Note: the PDK is modified. The flow below ran on ASAP7 with modified .lib files, in which the cells' delays, pin capacitances and power were randomly rescaled. The results are therefore not those of the original ASAP7. The other PDK files (.lef, .gds, wire RC) are unchanged.

===== src/rtl/alu_issue_unit.sv =====
// ALU issue unit: decodes one RV32I request, drives a registered ALU operand
// set for one cycle, then holds the captured result until the consumer takes it.
module alu_issue_unit (
    input  logic        clk,
    input  logic        rst,
    input  logic        in_valid,
    output logic        in_ready,
    input  logic [6:0]  opcode,
    input  logic [2:0]  funct3,
    input  logic        funct7b5,
    input  logic [31:0] rs1_val,
    input  logic [31:0] rs2_val,
    input  logic [31:0] imm,
    output logic [2:0]  alu_ctrl,
    output logic [31:0] alu_a,
    output logic [31:0] alu_b,
    input  logic [31:0] alu_w,
    input  logic        alu_zero,
    input  logic        alu_neg,
    output logic        out_valid,
    input  logic        out_ready,
    output logic [31:0] out_result,
    output logic        out_taken,
    output logic        out_neg,
    output logic        out_illegal
);

    localparam logic [6:0] OP_R  = 7'b0110011;
    localparam logic [6:0] OP_I  = 7'b0010011;
    localparam logic [6:0] OP_LD = 7'b0000011;
    localparam logic [6:0] OP_ST = 7'b0100011;
    localparam logic [6:0] OP_BR = 7'b1100011;

    localparam logic [2:0] C_ADD  = 3'b000;
    localparam logic [2:0] C_SUB  = 3'b001;
    localparam logic [2:0] C_AND  = 3'b010;
    localparam logic [2:0] C_OR   = 3'b011;
    localparam logic [2:0] C_SLTU = 3'b100;
    localparam logic [2:0] C_SLT  = 3'b101;
    localparam logic [2:0] C_XOR  = 3'b110;

    typedef enum logic [1:0] {IDLE, EXEC, RESP} state_t;

    state_t     state;
    logic [2:0] d_ctrl;
    logic       d_imm;
    logic       d_ill;
    logic       d_br;
    logic       d_inv;
    logic       br_q;
    logic       inv_q;

    logic is_r, is_i, is_mem, is_br;
    assign is_r   = (opcode == OP_R);
    assign is_i   = (opcode == OP_I);
    assign is_mem = (opcode == OP_LD) || (opcode == OP_ST);
    assign is_br  = (opcode == OP_BR);

    // Branch taken = zero flag, inverted for BNE, BLT and BLTU.
    assign d_inv = funct3[2] ? ~funct3[0] : funct3[0];

    always_comb begin
        d_ctrl = C_ADD;
        d_imm  = 1'b0;
        d_ill  = 1'b0;
        d_br   = 1'b0;
        unique case (1'b1)
            is_r, is_i: begin
                d_imm = is_i;
                unique case (funct3)
                    3'b000:  d_ctrl = (is_r && funct7b5) ? C_SUB : C_ADD;
                    3'b111:  d_ctrl = C_AND;
                    3'b110:  d_ctrl = C_OR;
                    3'b100:  d_ctrl = C_XOR;
                    3'b010:  d_ctrl = C_SLT;
                    3'b011:  d_ctrl = C_SLTU;
                    default: d_ill  = 1'b1;
                endcase
            end
            is_mem: d_imm = 1'b1;
            is_br: begin
                d_br = 1'b1;
                unique case (funct3[2:1])
                    2'b00:   d_ctrl = C_SUB;
                    2'b10:   d_ctrl = C_SLT;
                    2'b11:   d_ctrl = C_SLTU;
                    default: d_ill  = 1'b1;
                endcase
            end
            default: d_ill = 1'b1;
        endcase
    end

    assign in_ready  = rst && (state == IDLE);
    assign out_valid = (state == RESP);

    always_ff @(posedge clk or negedge rst) begin
        if (!rst) begin
            state       <= IDLE;
            alu_ctrl    <= C_ADD;
            alu_a       <= '0;
            alu_b       <= '0;
            br_q        <= 1'b0;
            inv_q       <= 1'b0;
            out_result  <= '0;
            out_taken   <= 1'b0;
            out_neg     <= 1'b0;
            out_illegal <= 1'b0;
        end else begin
            unique case (state)
                IDLE: begin
                    if (in_valid) begin
                        if (d_ill) begin
                            out_illegal <= 1'b1;
                            out_result  <= '0;
                            out_taken   <= 1'b0;
                            out_neg     <= 1'b0;
                            state       <= RESP;
                        end else begin
                            alu_ctrl <= d_ctrl;
                            alu_a    <= rs1_val;
                            alu_b    <= d_imm ? imm : rs2_val;
                            br_q     <= d_br;
                            inv_q    <= d_inv;
                            state    <= EXEC;
                        end
                    end
                end
                EXEC: begin
                    out_result  <= alu_w;
                    out_neg     <= alu_neg;
                    out_taken   <= br_q & (alu_zero ^ inv_q);
                    out_illegal <= 1'b0;
                    state       <= RESP;
                end
                RESP: begin
                    if (out_ready) state <= IDLE;
                end
                default: state <= IDLE;
            endcase
        end
    end

endmodule


===== config.mk =====
export PLATFORM = asap7
export DESIGN_NAME = alu_issue_unit
export DESIGN_NICKNAME = d
export VERILOG_FILES = /design/src/rtl/alu_issue_unit.sv
export SDC_FILE = /design/constraint.sdc
export NUM_CORES = 1
export LEC_CHECK = 0
export ABC_CLOCK_PERIOD_IN_PS = 220
export BUFFER_PORTS_ARGS = -buffer_cell BUFx2_ASAP7_75t_R
export CAP_MARGIN = 10
export CORE_MARGIN = 1
export CORE_UTILIZATION = 45
export CORNER = TC
export CTS_CLUSTER_DIAMETER = 8
export DETAILED_ROUTE_END_ITERATION = 7
export HOLD_SLACK_MARGIN = 15.0
export PLACE_DENSITY = 0.79
export SLEW_MARGIN = 10
export SYNTH_ARGS = -nofsm -noshare
export SYNTH_HDL_FRONTEND = slang
export SYNTH_SLANG_ARGS = --single-unit
export TC_NLDM_LIB_FILES = /design/modified/asap7sc7p5t_AO_RVT_TT_nldm_211120.lib /design/modified/asap7sc7p5t_INVBUF_RVT_TT_nldm_220122.lib /design/modified/asap7sc7p5t_OA_RVT_TT_nldm_211120.lib /design/modified/asap7sc7p5t_SIMPLE_RVT_TT_nldm_211120.lib /design/modified/asap7sc7p5t_SEQ_RVT_TT_nldm_220123.lib

===== constraint.sdc =====
# times in ps, capacitances in fF
create_clock -name clk -period 220 [get_ports clk]
set_input_delay 22 -clock clk [delete_from_list [all_inputs] [get_ports clk]]
set_output_delay 22 -clock clk [all_outputs]
set_load 2 [all_outputs]

===== asap7_excerpts/config.mk =====
# Excerpt of asap7/config.mk
# A value set with ?= is a default, which the design's own settings replace.
export DONT_USE_CELLS          = *x1p*_ASAP7* *xp*_ASAP7*
export DONT_USE_CELLS          += SDF* ICG*
export PLACE_DENSITY ?= 0.60
export MIN_ROUTING_LAYER       ?= M2
export MIN_CLK_ROUTING_LAYER   ?= M4
export MAX_ROUTING_LAYER       ?= M7

===== asap7_excerpts/tech.lef =====
# Excerpt of asap7/lef/asap7_tech_1x_201209.lef
LAYER M1
  TYPE ROUTING ;
  DIRECTION VERTICAL ;
  PITCH 0.036 ;
  WIDTH 0.018 ;
END M1
LAYER M2
  TYPE ROUTING ;
  DIRECTION HORIZONTAL ;
  WIDTH 0.018 ;
  PITCH 0.045 0.036 ;
END M2
LAYER M3
  TYPE ROUTING ;
  DIRECTION VERTICAL ;
  PITCH 0.036 ;
  WIDTH 0.018 ;
END M3
LAYER M4
  TYPE ROUTING ;
  DIRECTION HORIZONTAL ;
  PITCH 0.048 ;
  WIDTH 0.024 ;
END M4
LAYER M5
  TYPE ROUTING ;
  DIRECTION VERTICAL ;
  PITCH 0.048 ;
  WIDTH 0.024 ;
END M5
LAYER M6
  TYPE ROUTING ;
  DIRECTION HORIZONTAL ;
  PITCH 0.064 ;
  WIDTH 0.032 ;
END M6
LAYER M7
  TYPE ROUTING ;
  DIRECTION VERTICAL ;
  PITCH 0.064 ;
  WIDTH 0.032 ;
  TYPE ROUTING ;
  DIRECTION VERTICAL ;
END M7
# Excerpt of asap7/lef/asap7sc7p5t_28_R_1x_220121a.lef
SITE asap7sc7p5t
  CLASS CORE ;
  SIZE 0.054 BY 0.270 ;
END asap7sc7p5t

===== asap7_excerpts/setRC.tcl =====
# Excerpt of asap7/setRC.tcl
# kohm/um and fF/um, for estimates until the routed wires are extracted.
set_layer_rc -layer M2 -resistance 4.62311E-02 -capacitance 1.84542E-01
set_layer_rc -layer M3 -resistance 3.63251E-02 -capacitance 1.53955E-01
set_layer_rc -layer M4 -resistance 2.03083E-02 -capacitance 1.89434E-01
set_layer_rc -layer M5 -resistance 1.93005E-02 -capacitance 1.71593E-01
set_layer_rc -layer M6 -resistance 1.18619E-02 -capacitance 1.76146E-01
set_layer_rc -layer M7 -resistance 1.25311E-02 -capacitance 1.47030E-01
set_wire_rc -signal -resistance 3.23151E-02 -capacitance 1.73323E-01
set_wire_rc -clock -resistance 5.13971E-02 -capacitance 1.44549E-01

===== asap7_excerpts/modified/cells.lib =====
/* modified .lib: these are not the original PDK's values */
/* Excerpt of the modified library that the flow read. It holds, for a selection of cell families,
   the type with the most total area after synthesis of the first run. Some cells of the worst setup
   path after layout of the first run are included. Delay tables are given for some arcs of that
   path, cut to the rows and columns near its slews and loads. Where several tables fit an arc's
   edges, the slowest sets its delay; tables that set no delay on this path are left out. The other
   tables are samples, cut to their first index points. Units and nominal conditions, the same in
   each file, are given once. Everything else is left out. */
/* /design/modified/asap7sc7p5t_AO_RVT_TT_nldm_211120.lib (modified) */
library (asap7sc7p5t_AO_RVT_TT_nldm_211120) {
  delay_model : table_lookup;
  capacitive_load_unit (1,ff);
  leakage_power_unit : "1pW";
  time_unit : "1ps";
  voltage_unit : "1V";
  nom_voltage : 0.7;
  lu_table_template (delay_template_7x7_x1) {
    variable_1 : input_net_transition;
    variable_2 : total_output_net_capacitance;
  }
  power_lut_template (power_template_7x7_x1) {
    variable_1 : input_transition_time;
    variable_2 : total_output_net_capacitance;
  }
  cell (AO21x1_ASAP7_75t_R) {
    area : 0.08748;
    leakage_power () {
      value : 78.8665;
    }
    pin (Y) {
      direction : output;
      function : "(A1 * A2) + (B)";
      max_capacitance : 46.08;
      internal_power () {
        related_pin : "B";
        when : "(!A1 * !A2)";
        rise_power (power_template_7x7_x1) {
          index_1 ("5, 10, 20");
          index_2 ("0.72, 1.44");
          values ( \
            "0.075804, 0.0788445", \
            "0.072684, 0.0755528", \
            "0.069627, 0.0720448" \
          );
        }
      }
    }
    pin (A1) {
      direction : input;
      capacitance : 0.845158;
    }
    pin (A2) {
      direction : input;
      capacitance : 0.86643;
    }
    pin (B) {
      direction : input;
      capacitance : 0.86752;
    }
  }
  cell (AO21x2_ASAP7_75t_R) {
    area : 0.10206;
    pin (Y) {
      direction : output;
      function : "(A1 * A2) + (B)";
      max_capacitance : 92.16;
      timing () {
        related_pin : "B";
        timing_sense : positive_unate;
        timing_type : combinational;
        when : "(!A1 * A2)";
        cell_fall (delay_template_7x7_x1) {
          index_1 ("10, 20");
          index_2 ("2.88, 5.76");
          values ( \
            "26.1978, 31.2024", \
            "28.4458, 33.4525" \
          );
        }
      }
    }
    pin (A1) {
      direction : input;
      capacitance : 0.845635;
    }
    pin (A2) {
      direction : input;
      capacitance : 0.869136;
    }
    pin (B) {
      direction : input;
      capacitance : 0.870118;
    }
  }
}
/* /design/modified/asap7sc7p5t_INVBUF_RVT_TT_nldm_220122.lib (modified) */
library (asap7sc7p5t_INVBUF_RVT_TT_nldm_211120) {
  lu_table_template (delay_template_7x7_x1) {
    variable_1 : input_net_transition;
    variable_2 : total_output_net_capacitance;
  }
  power_lut_template (power_template_7x7_x1) {
    variable_1 : input_transition_time;
    variable_2 : total_output_net_capacitance;
  }
  cell (BUFx2_ASAP7_75t_R) {
    area : 0.0729;
    leakage_power () {
      value : 83.2199;
    }
    pin (Y) {
      direction : output;
      function : "A";
      max_capacitance : 92.16;
    }
    pin (A) {
      direction : input;
      capacitance : 0.630449;
    }
  }
  cell (BUFx3_ASAP7_75t_R) {
    area : 0.08748;
    pin (Y) {
      direction : output;
      function : "A";
      max_capacitance : 92.16;
      timing () {
        related_pin : "A";
        timing_sense : positive_unate;
        timing_type : combinational;
        cell_rise (delay_template_7x7_x1) {
          index_1 ("10, 20, 40, 80");
          index_2 ("1.44, 2.88");
          values ( \
            "14.1996, 16.1876", \
            "16.9314, 18.8996", \
            "21.2705, 23.2973", \
            "27.1271, 29.2642" \
          );
        }
      }
    }
    pin (A) {
      direction : input;
      capacitance : 0.742916;
    }
  }
  cell (INVx1_ASAP7_75t_R) {
    area : 0.04374;
    leakage_power () {
      value : 35.2996;
    }
    pin (Y) {
      direction : output;
      function : "!A";
      max_capacitance : 46.08;
      internal_power () {
        related_pin : "A";
        rise_power (power_template_7x7_x1) {
          index_1 ("5, 10, 20");
          index_2 ("0.72, 1.44");
          values ( \
            "0.126439, 0.129747", \
            "0.120886, 0.124008", \
            "0.11894, 0.120912" \
          );
        }
      }
    }
    pin (A) {
      direction : input;
      capacitance : 0.706718;
    }
  }
  cell (INVx2_ASAP7_75t_R) {
    area : 0.05832;
    pin (Y) {
      direction : output;
      function : "!A";
      max_capacitance : 92.16;
      timing () {
        related_pin : "A";
        timing_sense : negative_unate;
        timing_type : combinational;
        cell_rise (delay_template_7x7_x1) {
          index_1 ("40, 80");
          index_2 ("1.44, 2.88");
          values ( \
            "16.5045, 22.2927", \
            "22.2276, 30.2393" \
          );
        }
      }
    }
    pin (A) {
      direction : input;
      capacitance : 1.3598;
    }
  }
}
/* /design/modified/asap7sc7p5t_OA_RVT_TT_nldm_211120.lib (modified) */
library (asap7sc7p5t_OA_RVT_TT_nldm_211120) {
  lu_table_template (delay_template_7x7_x1) {
    variable_1 : input_net_transition;
    variable_2 : total_output_net_capacitance;
  }
  cell (OA21x2_ASAP7_75t_R) {
    area : 0.10206;
    leakage_power () {
      value : 103.137;
    }
    pin (Y) {
      direction : output;
      function : "(A1 * B) + (A2 * B)";
      max_capacitance : 92.16;
    }
    pin (A1) {
      direction : input;
      capacitance : 0.593512;
    }
    pin (A2) {
      direction : input;
      capacitance : 0.625833;
    }
    pin (B) {
      direction : input;
      capacitance : 0.61274;
    }
  }
  cell (OAI21x1_ASAP7_75t_R) {
    area : 0.11664;
    pin (Y) {
      direction : output;
      function : "(!A1 * !A2) + (!B)";
      max_capacitance : 46.08;
      timing () {
        related_pin : "A1";
        timing_sense : negative_unate;
        timing_type : combinational;
        cell_fall (delay_template_7x7_x1) {
          index_1 ("5, 10");
          index_2 ("0.72, 1.44");
          values ( \
            "8.94576, 11.4498", \
            "10.2751, 12.811" \
          );
        }
      }
    }
    pin (A1) {
      direction : input;
      capacitance : 1.19027;
    }
    pin (A2) {
      direction : input;
      capacitance : 1.01917;
    }
    pin (B) {
      direction : input;
      capacitance : 1.33824;
    }
  }
}
/* /design/modified/asap7sc7p5t_SIMPLE_RVT_TT_nldm_211120.lib (modified) */
library (asap7sc7p5t_SIMPLE_RVT_TT_nldm_211120) {
  lu_table_template (delay_template_7x7_x1) {
    variable_1 : input_net_transition;
    variable_2 : total_output_net_capacitance;
  }
  cell (AND3x1_ASAP7_75t_R) {
    area : 0.08748;
    leakage_power () {
      value : 68.5168;
    }
    pin (Y) {
      direction : output;
      function : "(A * B * C)";
      max_capacitance : 46.08;
      timing () {
        related_pin : "A";
        timing_sense : positive_unate;
        timing_type : combinational;
        cell_rise (delay_template_7x7_x1) {
          index_1 ("5, 10");
          index_2 ("0.72, 1.44");
          values ( \
            "17.3035, 20.2916", \
            "18.3272, 21.3527" \
          );
        }
      }
    }
    pin (A) {
      direction : input;
      capacitance : 0.84335;
    }
    pin (B) {
      direction : input;
      capacitance : 0.790811;
    }
    pin (C) {
      direction : input;
      capacitance : 0.789775;
    }
  }
  cell (NAND2x1_ASAP7_75t_R) {
    area : 0.08748;
    leakage_power () {
      value : 44.7054;
    }
    pin (Y) {
      direction : output;
      function : "(!A) + (!B)";
      max_capacitance : 46.08;
      timing () {
        related_pin : "A";
        timing_sense : negative_unate;
        timing_type : combinational;
        cell_rise (delay_template_7x7_x1) {
          index_1 ("5, 10, 20");
          index_2 ("0.72, 1.44");
          values ( \
            "9.13185, 11.7403", \
            "10.6414, 13.3355", \
            "13.8606, 16.504" \
          );
        }
      }
    }
    pin (A) {
      direction : input;
      capacitance : 1.0595;
    }
    pin (B) {
      direction : input;
      capacitance : 1.05965;
    }
  }
  cell (NOR2x1_ASAP7_75t_R) {
    area : 0.08748;
    leakage_power () {
      value : 65.6502;
    }
    pin (Y) {
      direction : output;
      function : "(!A * !B)";
      max_capacitance : 46.08;
      timing () {
        related_pin : "A";
        timing_sense : negative_unate;
        timing_type : combinational;
        cell_rise (delay_template_7x7_x1) {
          index_1 ("5, 10, 20");
          index_2 ("0.72, 1.44, 2.88");
          values ( \
            "8.45149, 11.0064, 16.0395", \
            "9.82071, 12.3957, 17.455", \
            "11.9946, 14.86, 19.9464" \
          );
        }
      }
    }
    pin (A) {
      direction : input;
      capacitance : 1.08147;
    }
    pin (B) {
      direction : input;
      capacitance : 1.09855;
    }
  }
  cell (OR2x2_ASAP7_75t_R) {
    area : 0.08748;
    leakage_power () {
      value : 63.0781;
    }
    pin (Y) {
      direction : output;
      function : "(A) + (B)";
      max_capacitance : 92.16;
      timing () {
        related_pin : "A";
        timing_sense : positive_unate;
        timing_type : combinational;
        cell_rise (delay_template_7x7_x1) {
          index_1 ("5, 10, 20");
          index_2 ("1.44, 2.88, 5.76");
          values ( \
            "19.2508, 22.761, 29.0404", \
            "21.0864, 24.6132, 30.8955", \
            "24.59, 28.0713, 34.351" \
          );
        }
      }
    }
    pin (A) {
      direction : input;
      capacitance : 0.724605;
    }
    pin (B) {
      direction : input;
      capacitance : 0.744693;
    }
  }
  cell (TIEHIx1_ASAP7_75t_R) {
    area : 0.04374;
    leakage_power () {
      value : 0.701466;
    }
    pin (H) {
      direction : output;
      function : "1";
    }
  }
  cell (XNOR2x2_ASAP7_75t_R) {
    area : 0.16038;
    leakage_power () {
      value : 149.018;
    }
    pin (Y) {
      direction : output;
      function : "(A * B) + (!A * !B)";
      max_capacitance : 92.16;
      timing () {
        related_pin : "A";
        timing_sense : positive_unate;
        timing_type : combinational;
        when : "B";
        cell_rise (delay_template_7x7_x1) {
          index_1 ("5, 10, 20");
          index_2 ("1.44, 2.88, 5.76");
          values ( \
            "20.1097, 23.5035, 29.3317", \
            "21.17, 24.5633, 30.3927", \
            "23.2345, 26.6166, 32.4243" \
          );
        }
      }
    }
    pin (A) {
      direction : input;
      capacitance : 1.26445;
    }
    pin (B) {
      direction : input;
      capacitance : 1.22245;
    }
  }
}
/* /design/modified/asap7sc7p5t_SEQ_RVT_TT_nldm_220123.lib (modified) */
library (asap7sc7p5t_SEQ_RVT_TT_nldm_220123) {
  lu_table_template (delay_template_7x7) {
    variable_1 : input_net_transition;
    variable_2 : total_output_net_capacitance;
  }
  power_lut_template (passive_power_template_7x1) {
    variable_1 : input_transition_time;
  }
  cell (DFFASRHQNx1_ASAP7_75t_R) {
    area : 0.37908;
    leakage_power () {
      value : 118.308;
    }
    pin (QN) {
      direction : output;
      function : "IQN";
      max_capacitance : 46.08;
      timing () {
        related_pin : "CLK";
        timing_sense : non_unate;
        timing_type : rising_edge;
        cell_fall (delay_template_7x7) {
          index_1 ("10, 20, 40");
          index_2 ("2.88, 5.76, 11.52");
          values ( \
            "65.4981, 78.2558, 98.7943", \
            "68.6909, 81.4508, 101.991", \
            "74.0752, 86.8389, 107.394" \
          );
        }
      }
    }
    pin (CLK) {
      direction : input;
      capacitance : 0.657317;
      internal_power () {
        when : "(!D * !RESETN * !SETN * !QN)";
        rise_power (passive_power_template_7x1) {
          index_1 ("5, 10, 20");
          values ( \
            "0.18424, 0.182235, 0.178867" \
          );
        }
      }
    }
    pin (D) {
      direction : input;
      capacitance : 0.797584;
    }
    pin (RESETN) {
      direction : input;
      capacitance : 1.0505;
    }
    pin (SETN) {
      direction : input;
      capacitance : 1.53282;
    }
    ff (IQN,IQNN) {
      clear : "!SETN";
      clocked_on : "CLK";
      next_state : "!D";
      preset : "!RESETN";
    }
  }
}

(results with the modified .lib)
# Word level (Yosys, flattened, before mapping)
# Cells that the tools add are included.
# Widths: inputs -> output; s select.
[totals] ff_bits=106 input_bits=145 output_inout_bits=104
[op_classes] n_eq_ne=17 n_mux=25 bitwise_logic=4 reduce_logical=13
[ops] operator="$mux 32" n=3
[ops] operator="$pmux 32 s2" n=1
[ops] operator="$pmux 3 s6" n=1
[ops] operator="$eq 7x6->1 const B" n=2
[ops] operator="$eq 3x3->1 const B" n=3
[ops] operator="$mux 1" n=9
[ops] operator="$pmux 3 s3" n=1
[ops] operator="$pmux 1 s2" n=4
[ops] operator="$eq 7x2->1 const B" n=1
[ops] operator="$eq 7x5->1 const B" n=1
[ops] operator="$eq 7x7->1 const B" n=1
[ops] operator="$eq 2x2->1 const B" n=3
[ops] operator="$eq 3x2->1 const B" n=2
[ops] operator="$mux 2" n=3
[ops] operator="$pmux 2 s3" n=1
[ops] operator="$pmux 3 s2" n=1
[ops] operator="$reduce_and 3->1" n=2
[ops] operator="$reduce_or 6->1" n=1
[ops] operator="$logic_not 2->1" n=2
[ops] operator="$ne 2x2->1 const B" n=2
[ops] operator="$logic_not 3->1" n=1
[ops] operator="$pmux 1 s3" n=1
[ops] operator="$reduce_or 3->1" n=1
[ops] operator="$eq 2x1->1 const B" n=1
[ops] operator="9 further kinds" n=11

# Longest topological paths before layout
# Gate-level depths: netlist of the first run.
[logic_depth] depth_word=7 ltp_mapped=8

# Least setup slack after synthesis of the first run
# Ideal clock, no wire load.
[synth_timing] path_type="reg2reg" startpoint="reg state[0]" endpoint="reg out_result[23]" t_arrival_ps=217.0 required_ps=199.3 slack_ps=-17.7 stages_incl_launch_ff=6 path_buffers=1 synth_period_minus_slack_ps=237.7 cell_sequence="DFFASRHQNx1 > INVx1 > OAI21x1 > AO21x2 > BUFx6f > AO32x1"
[synth_between] elab_chain_cells=3
[synth_lines] element="start, declared" line_no="44" rtl="state_t state;"
[synth_lines] element="start signal, assigned" line_no="99" rtl="state <= IDLE;"
[synth_lines] element="start signal, assigned" line_no="118" rtl="state <= RESP;"
[synth_lines] element="start signal, assigned" line_no="125" rtl="state <= EXEC;"
[synth_lines] element="$eq 2x1->1 / $logic_not 2->1 (equally long branches)" line_no="110" rtl="unique case (state)"
[synth_lines] element="$reduce_bool 2->1 (no source line) / $ne 2x2->1 (equally long branches)"
[synth_lines] element="$reduce_and 3->1 (no source line)"
[synth_lines] element="end signal, assigned" line_no="130" rtl="out_result <= alu_w;"
[synth_lines] element="end, declared" line_no="22" rtl="output logic [31:0] out_result,"
# Several ways; a longest one is shown, not always the timed one.
# A chain may end at the register's enable or synchronous reset.

# Worst setup path after layout of the first run
[layout_timing] startpoint="reg state[0]" endpoint="reg out_result[22]"
# The elaborated chain is that of the path after synthesis.

# Use of the excerpt's cells after synthesis of the first run
[synth_cell_usage] cell="DFFASRHQNx1" n=106 area_um2=40.182
[synth_cell_usage] cell="AO21x1" n=102 area_um2=8.923
[synth_cell_usage] cell="INVx1" n=107 area_um2=4.680
[synth_cell_usage] cell="OA21x2" n=35 area_um2=3.572
[synth_cell_usage] cell="AND3x1" n=39 area_um2=3.412
[synth_cell_usage] cell="BUFx2" n=32 area_um2=2.333
[synth_cell_usage] cell="XNOR2x2" n=2 area_um2=0.321
[synth_cell_usage] cell="NAND2x1" n=2 area_um2=0.175
[synth_cell_usage] cell="NOR2x1" n=2 area_um2=0.175
[synth_cell_usage] cell="OR2x2" n=2 area_um2=0.175
[synth_cell_usage] cell="INVx2" n=2 area_um2=0.117
[synth_cell_usage] cell="OAI21x1" n=1 area_um2=0.117
[synth_cell_usage] cell="AO21x2" n=1 area_um2=0.102
[synth_cell_usage] cell="BUFx3" n=1 area_um2=0.087
[synth_cell_usage] cell="TIEHIx1" n=1 area_um2=0.044
[synth_cell_usage] cell="other types (12)" n=86 area_um2=9.156
[synth_cell_usage] cell="all cells" n=521 area_um2=73.571

# Slew, load and delay along the final worst setup path of the first run
# Loads are pin plus wire capacitance. Wire resistance can move a delay away from a plain table lookup.
[layout_launch] path_type="reg2reg" launch_clk_at_ps=58.0
[layout_arcs] cell="DFFASRHQNx1" pins="CLK->QN" edges="rise->fall" input_wire_delay_ps=0.0 input_transition_ps=29.3 load_cap_fF=3.40 arc_delay_ps=73.4
[layout_arcs] cell="INVx2" pins="A->Y" edges="fall->rise" input_wire_delay_ps=0.4 input_transition_ps=40.3 load_cap_fF=2.35 arc_delay_ps=20.1
[layout_arcs] cell="BUFx3" pins="A->Y" edges="rise->rise" input_wire_delay_ps=0.2 input_transition_ps=23.3 load_cap_fF=2.26 arc_delay_ps=18.7
[layout_arcs] cell="OAI21x1" pins="A1->Y" edges="rise->fall" input_wire_delay_ps=0.3 input_transition_ps=9.6 load_cap_fF=1.03 arc_delay_ps=11.2
[layout_arcs] cell="AO21x2" pins="B->Y" edges="fall->fall" input_wire_delay_ps=0.1 input_transition_ps=14.8 load_cap_fF=5.33 arc_delay_ps=31.2
[layout_arcs] cell="BUFx6f" pins="A->Y" edges="fall->fall" input_wire_delay_ps=0.5 input_transition_ps=22.5 load_cap_fF=4.57 arc_delay_ps=19.2
[layout_arcs] cell="BUFx12f" pins="A->Y" edges="fall->fall" input_wire_delay_ps=0.3 input_transition_ps=8.7 load_cap_fF=6.63 arc_delay_ps=14.3
[layout_arcs] cell="AO32x1" pins="B2->Y" edges="fall->fall" input_wire_delay_ps=2.1 input_transition_ps=10.4 load_cap_fF=1.43 arc_delay_ps=29.2
[layout_path_end] t_arrival_ps=279.3 required_ps=272.5 slack_ps=-6.9

(results with the modified .lib)
==> impl_summary.log, run 1 <==
[metrics] cell leakage power: 59.5 nW
[metrics] number of sinks on the clock net: 106
[metrics] DR DRC count: 0
[metrics] clock tree from TritonCTS: built
[metrics] I/O pin total: 249
[metrics] worst clock skew: 4.79 ps
[metrics] CTS Buf Count: 9
[metrics] pwr/cell area: 11600 nW/µm²
[metrics] delay contributed by the slowest stage of the critical path: 73 ps
[metrics] run status: finished, violations left
[metrics] setup repair after global routing missed its margin: yes
[metrics] total area of sequential cells: 40.2 µm²
[metrics] Iteration-0 DRC Markers: 248
[metrics] peak supply drop: 4.38 mV
[metrics] worst hold margin: 16.6 ps
[metrics] library cells used by synthesis: 27
[metrics] Vert. Die Dim: 14.8 µm
[metrics] final net count: 1336
[metrics] critical register-to-register path startpoint: state[0]
[metrics] Setup crit start kind: flop
[metrics] number of buffer and inverter instances along the worst setup path: 4
[metrics] measured slew at the worst slew-check pin: 150 ps
[metrics] sequential element share of the synthesized area: 54.6%
[metrics] violations in the final reports: negative setup slack
[metrics] hold path startpoint: rs1_val[1]
[metrics] endpoint kind of the worst setup timing path: flop
[metrics] Final min period: 227 ps
[metrics] Placed Instance Area: 99.9 µm²
[metrics] critical path startpoint: state[0]
[metrics] count of filler cells inserted in the layout: 714
[metrics] most common library cell in the layout ignoring fill and taps: BUFx2_ASAP7_75t_R
[metrics] Mapped Avg Cell Area: 0.141 µm²
[metrics] final count of hold timing violations: 0
[metrics] global-route wire length before repair: 3.42 mm
[metrics] vias: 8066
[metrics] total routed wirelength: 2.47 mm
[metrics] multi-input logic area: 25.6 µm²
[metrics] design area: 125 µm²
[metrics] share of synthesized flip-flops with an asynchronous set or reset: 100%
[metrics] Final Slew Violations: 0
[metrics] fraction of layout instances using a drive strength above 1: 57.7%
[metrics] global-route total usage across every layer: 12.4%
[metrics] gp weighted congestion: 0.586
[metrics] Die X-Extent: 14.8 µm
[metrics] crit path cell chain: INVx2 -> BUFx3 -> OAI21x1 -> AO21x2 -> BUFx6f -> BUFx12f -> AO32x1
[metrics] category of the critical setup timing path: flop to flop
[metrics] most used cells in the layout excluding fill and tap cells: BUFx2_ASAP7_75t_R, DFFASRHQNx1_ASAP7_75t_R, TIEHIx1_ASAP7_75t_R
[metrics] floorplan core area: 162 µm²
[metrics] total power: 1.45 mW
[metrics] max-slew headroom at the worst pin: 53.0%
[metrics] area of the mapped netlist: 73.6 µm²
[metrics] Gate Count Post-Synth: 521
[metrics] Clock transition at path regs: 30 ps
[metrics] Congestion Overflow GR: 0
[metrics] CTS Buffer Depth: 2
[metrics] final standard cell utilization of the core: 77.5%
[metrics] Clock H-tree levels: 3
[metrics] data arrival time of the critical path: 279 ps
[metrics] iteration count of the initial detailed-routing pass: 4
[metrics] total die area: 219 µm²
[metrics] Fmax: 4410 MHz
[metrics] total of buffers placed on input and output ports: 248
[metrics] root buffer selected by CTS: BUFx4_ASAP7_75t_R
[metrics] average wire per cell in the routed design: 1.92 µm
[metrics] # diodes: 0
[metrics] CP Data Required Time: 272 ps
[metrics] area grow syn2layout: 70.3%
[metrics] maximum number of pins on one net before global-route repair: 107
[metrics] number of warning messages in the yosys log: 1
[metrics] routed via count divided by cell count: 6.26
[metrics] via count of the first global-routing pass: 7144
[metrics] Max Cap Violations: 0
[metrics] synthesis-stage register bit count: 106
[metrics] std cell rows: 47
[metrics] Tightest Hold Check Type: primary input to flop
[metrics] Final ANT Viol Nets: 0
[metrics] post-route setup slack: -6.88 ps
[metrics] biggest fanout along the worst timing path: 7
[metrics] initial standard-cell utilization of the core: 45.5%
[metrics] family with the most delay on the worst path: flip-flops
[metrics] slowest CP cell: DFFASRHQNx1_ASAP7_75t_R
[metrics] post-route setup TNS: -65.7 ps
[metrics] Clock Latency Late Sink: 58 ps
[metrics] half-perimeter wire length of the detailed placement result: 1.36 mm
[metrics] fraction of the cycle the final worst path needs: 103%
[metrics] predominant post-synthesis flop cell: DFFASRHQNx1_ASAP7_75t_R
[metrics] Setup Viol. Count Final: 21
## layout make-up
class	count	share of cell area [%]
tap	94	2.19
tie	106	3.70
sequential	106	32.1
inverter	109	3.86
clock buffer	11	0.896
multi-input combinational	267	20.4
clock inverter	4	0.233
timing repair buffer	592	36.7
## synth_stat cells (2+ instances only)
master,instances,share of area [%]
AO32x1_ASAP7_75t_R,35,5.5
NAND2x1_ASAP7_75t_R,2,0.24
OA21x2_ASAP7_75t_R,35,4.9
XNOR2x2_ASAP7_75t_R,2,0.44
INVx2_ASAP7_75t_R,2,0.16
OA211x2_ASAP7_75t_R,2,0.32
AND4x1_ASAP7_75t_R,3,0.42
DFFASRHQNx1_ASAP7_75t_R,106,55
AND3x1_ASAP7_75t_R,39,4.6
AOI21x1_ASAP7_75t_R,2,0.32
BUFx2_ASAP7_75t_R,32,3.2
OR3x1_ASAP7_75t_R,2,0.24
BUFx6f_ASAP7_75t_R,4,0.79
AND2x2_ASAP7_75t_R,33,3.9
AO21x1_ASAP7_75t_R,102,12
INVx1_ASAP7_75t_R,107,6.4
OR2x2_ASAP7_75t_R,2,0.24
NOR2x1_ASAP7_75t_R,2,0.24
## registers in the layout (all words and copies together), names as in the netlist
signal and flops:
out_neg 1, out_result 32, alu_b 32, alu_a 32, inv_q 1, out_illegal 1
br_q 1, out_taken 1, state 2, alu_ctrl 3
## final timing paths
check / to / slack, ps / depth (start not counted)
max: out_result[22] / -7 / 7
min: alu_a[1] / 17 / 5
min in group asynchronous: alu_a[14] / 27 / 5
min reg2reg: out_illegal / 58 / 1
max reg2reg: out_result[22] / -7 / 7
max in group asynchronous: alu_ctrl[0] / 143 / 5
## metal layers
metal	vias up	wire, µm	GRT usage [%]
M1	2953	-	-
M2	4157	715	25.7
M6	0	0	0
M4	149	409	6.24
M7	-	0	0
M3	807	1220	24.6
M5	0	129	4.34
## kinds of logic after synthesis
family / share of synthesized area (%)
buffers and inverters: 10.8
other: 0.0595
xor gates and xnor gates: 0.436
DFF: 54.6
and+or+nand+nor: 10.5
AOI/OAI and AO/OA: 23.6
## report_power, final
| part | switching (mW) | internal [mW] | total (mW) |
|---|---|---|---|
| registers | 0.0334 | 0.370 | 0.404 |
| clock network | 0.236 | 0.106 | 0.341 |
| logic | 0.359 | 0.349 | 0.708 |
## worst min-delay path: stages
cell                delay [ps]
BUFx2_ASAP7_75t_R           13
BUFx2_ASAP7_75t_R           14
BUFx2_ASAP7_75t_R           14
AND3x1_ASAP7_75t_R          12
AO21x1_ASAP7_75t_R          16
## per-stage QoR
| step | setup slack, ps | std cells |
|---|---|---|
| after floorplan | 0.00548 | 626 |
| after global placement | -27.8 | 965 |
| after detailed placement | -29.3 | 965 |
| after CTS | -0.693 | 1195 |
| after global routing | -13.7 | 1289 |
| final | -6.88 | 1289 |
## what timing repair did
action | CTS | global route
hold buffers | 201 | 89
gates cloned | 6 | 1
setup endpoints to repair | 2 | 104
pin swaps | 8 | 20
resized for setup | 22 | 9
endpoints found under the hold margin | 207 | 86
setup buffers | 9 | 6
Note: power is estimated with default switching activity, not from simulation.
==> run 2, diff against run 1 <==
--- a/config.mk
+++ b/config.mk
@@ -5,16 +5,19 @@
 export SDC_FILE = /design/constraint.sdc
 export NUM_CORES = 1
 export LEC_CHECK = 0
+export ABC_AREA = 1
 export ABC_CLOCK_PERIOD_IN_PS = 220
 export BUFFER_PORTS_ARGS = -buffer_cell BUFx2_ASAP7_75t_R
 export CAP_MARGIN = 10
+export CELL_PAD_IN_SITES_DETAIL_PLACEMENT = 0
+export CELL_PAD_IN_SITES_GLOBAL_PLACEMENT = 1
 export CORE_MARGIN = 1
-export CORE_UTILIZATION = 45
+export CORE_UTILIZATION = 38
 export CORNER = TC
 export CTS_CLUSTER_DIAMETER = 8
 export DETAILED_ROUTE_END_ITERATION = 7
 export HOLD_SLACK_MARGIN = 15.0
-export PLACE_DENSITY = 0.79
+export PLACE_DENSITY_LB_ADDON = 0.1
 export SLEW_MARGIN = 10
 export SYNTH_ARGS = -nofsm -noshare
 export SYNTH_HDL_FRONTEND = slang
(results with the modified .lib)
==> impl_summary.log, run 2 <==
[metrics] Tightest Hold Check Type: primary input to flop
[metrics] post-placement setup slack: -14.0 ps
[metrics] # diodes: 0
[metrics] global-route wire length before repair: 4.11 mm
[metrics] I/O pin total: 249
[metrics] Clock Latency Late Sink: 61 ps
[metrics] global-route total usage across every layer: 8.85%
[metrics] floorplan core area: 283 µm²
[metrics] average wire per cell in the routed design: 1.67 µm
[metrics] Clock H-tree levels: 3
[metrics] fraction of the cycle the final worst path needs: 106%
[metrics] cell depth of the worst min-delay path: 6
[metrics] peak supply drop: 4.28 mV
[metrics] std cell rows: 62
[metrics] library cells used by synthesis: 31
[metrics] endpoint kind of the worst setup timing path: flop
[metrics] biggest fanout along the worst timing path: 6
[metrics] leading registers by flop count: alu_a: 32 flops, alu_b: 32 flops, out_result: 32 flops
[metrics] area fraction of the dominant cell type after synthesis: 36.9%
[metrics] half-perimeter wire length of the detailed placement result: 1.83 mm
[metrics] worst hold margin: 14.3 ps
[metrics] instance count after placement with tap cells included: 1212
[metrics] sequential element share of the synthesized area: 36.9%
[metrics] CTS Buf Count: 9
[metrics] routed wire length on M4: 211 µm
[metrics] root buffer selected by CTS: BUFx4_ASAP7_75t_R
[metrics] initial standard-cell utilization of the core: 38.5%
[metrics] predominant post-synthesis flop cell: DFFASRHQNx1_ASAP7_75t_R
[metrics] critical register-to-register path startpoint: state[0]
[metrics] iteration count of the initial detailed-routing pass: 4
[metrics] data arrival time of the critical path: 278 ps
[metrics] measured slew at the worst slew-check pin: 204 ps
[metrics] final net count: 1604
[metrics] total of buffers placed on input and output ports: 248
[metrics] gp weighted congestion: 0.537
[metrics] top cells by area in the synthesized netlist: DFFASRHQNx1_ASAP7_75t_R, NAND2x2_ASAP7_75t_R, OAI21x1_ASAP7_75t_R, NAND3x1_ASAP7_75t_R, NAND2x1_ASAP7_75t_R
[metrics] CP Data Required Time: 264 ps
[metrics] area of the mapped netlist: 109 µm²
[metrics] routed via count divided by cell count: 5.45
[metrics] post-route setup slack: -13.8 ps
[metrics] maximum number of pins on one net before global-route repair: 70
[metrics] violations in the final reports: negative setup slack
[metrics] M2 WL: 1.00 mm
[metrics] worst clock skew: 4.52 ps
[metrics] hold path startpoint: rs2_val[16]
[metrics] category of the critical setup timing path: flop to flop
[metrics] share of synthesized flip-flops with an asynchronous set or reset: 100%
[metrics] final count of hold timing violations: 0
[metrics] Final Slew Violations: 0
[metrics] Setup Viol. Count Final: 107
[metrics] leading cell type by number of instances after synthesis: INVx1_ASAP7_75t_R
[metrics] commonest cells in the netlist: INVx1_ASAP7_75t_R, NAND2x2_ASAP7_75t_R, DFFASRHQNx1_ASAP7_75t_R
[metrics] Fmax: 4280 MHz
[metrics] Hold Path End: alu_b[16]
[metrics] max-slew headroom at the worst pin: 36.3%
[metrics] Mapped Avg Cell Area: 0.152 µm²
[metrics] area grow syn2layout: 60.4%
[metrics] cell depth of the worst flop-to-flop path: 8
[metrics] total routed wirelength: 2.65 mm
[metrics] Setup crit start kind: flop
[metrics] cell leakage power: 82.2 nW
[metrics] Iteration-0 DRC Markers: 144
[metrics] number of warning messages in the yosys log: 1
[metrics] Detail Route M3 WL: 1.30 mm
[metrics] destination of the worst register-to-register timing path: out_result[1]
[metrics] Max Cap Violations: 0
[metrics] synthesis-stage register bit count: 106
[metrics] CTS Buffer Depth: 2
[metrics] Final ANT Viol Nets: 0
[metrics] Final min period: 234 ps
[metrics] run status: finished, violations left
[metrics] most used cells in the layout excluding fill and tap cells: BUFx2_ASAP7_75t_R, INVx1_ASAP7_75t_R, NAND2x2_ASAP7_75t_R
[metrics] Gate Count Post-Synth: 715
[metrics] clock tree from TritonCTS: built
[metrics] fraction of layout instances using a drive strength above 1: 62.3%
[metrics] flop2flop setup slack: -14 ps
[metrics] post-synth top area cell: DFFASRHQNx1_ASAP7_75t_R
[metrics] count of non-filler cells in the finished layout: 1587
[metrics] most common library cell in the layout ignoring fill and taps: BUFx2_ASAP7_75t_R
[metrics] vias: 8649
[metrics] total die area: 358 µm²
[metrics] setup repair after global routing missed its margin: yes
[metrics] Clock transition at path regs: 33 ps
[metrics] Die X-Extent: 18.9 µm
[metrics] via count of the first global-routing pass: 8304
[metrics] DR DRC count: 0
[metrics] Vert. Die Dim: 18.9 µm
[metrics] Congestion Overflow GR: 0
[metrics] number of sinks on the clock net: 106
[metrics] pwr/cell area: 11700 nW/µm²
==> run 2: area by class of cell <==
class | instances | area, µm²
clock inverters | 5 | 1.05
well taps | 124 | 3.62
multi-input cells | 420 | 63.1
repair buffers | 670 | 54.6
clock buffers | 10 | 1.02
tie cells | 106 | 4.64
fillers | 1486 | 108
inverters | 146 | 6.59
flip-flops and latches | 106 | 40.2
==> run 2: worst max-delay path by stage <==
stage	startpoint	end	slack (ps)	depth (start not counted)
after global placement	state[0]	alu_b[0]	-11	8
after global routing	state[0]	out_neg	-21	8
after detailed placement	opcode[5]	alu_a[30]	-14	9
final	state[0]	out_result[1]	-14	8
after CTS	state[1]	in_ready	-13	4
after floorplan	state[1]	out_result[22]	-47	7
==> run 2: repair_timing <==
action,4_1_cts,5_1_grt
gates resized for setup,14,22
endpoints found under the hold margin,206,84
setup endpoints to repair,105,106
setup buffers,2,10
gates cloned,0,5
pin swaps,3,19
hold buffers,247,97
==> run 2: logic make-up (layout without fill, tap and decap cells) <==
logic type             after synthesis  in the layout  share of synthesized area (%)
XOR/XNOR                             2              2                          0.294
AO/OA/AOI/OAI                      106            106                           11.3
flip-flops                         106            106                           36.9
buffers and inverters              188            831                           11.1
AND/OR/NAND/NOR                    312            312                           40.4
other                                1            106                         0.0401
==> run 2: metrics by stage <==
stage               cell area, µm²  power, mW  util, %  setup TNS [ps]
finish                         175       2.05     61.8            -837
global route                   175       2.14     61.8           -1517
CTS                            165       1.97     58.3            -750
detailed placement             144       1.48     51.0            -744
global placement               144       1.48     51.0            -596
floorplan                      120       1.16        -           -3351
==> run 2: layer usage <==
layer | vias up | global-route usage (%)
M6 | 0 | 0
M5 | 2 | 3.37
M4 | 137 | 3.03
M7 | - | 0
M1 | 3464 | -
M2 | 4652 | 19.8
M3 | 394 | 17.2
==> run 2: power breakdown <==
| part | leakage (nW) | total (mW) | switching [mW] | internal (mW) |
|---|---|---|---|---|
| combinational | 74.3 | 1.21 | 0.712 | 0.499 |
| clock | 1.36 | 0.392 | 0.281 | 0.111 |
| sequential | 6.57 | 0.448 | 0.0427 | 0.405 |
| total | 82.2 | 2.05 | 1.04 | 1.02 |
==> run 2: critical path, stage by stage, from the launching register on <==
cell	delay [ps]
DFFASRHQNx1_ASAP7_75t_R	67
BUFx3_ASAP7_75t_R	26
AND3x2_ASAP7_75t_R	27
NOR2x2_ASAP7_75t_R	13
NAND3x2_ASAP7_75t_R	17
BUFx6f_ASAP7_75t_R	20
BUFx4f_ASAP7_75t_R	23
NAND2x1_ASAP7_75t_R	11
NAND2x1_ASAP7_75t_R	10
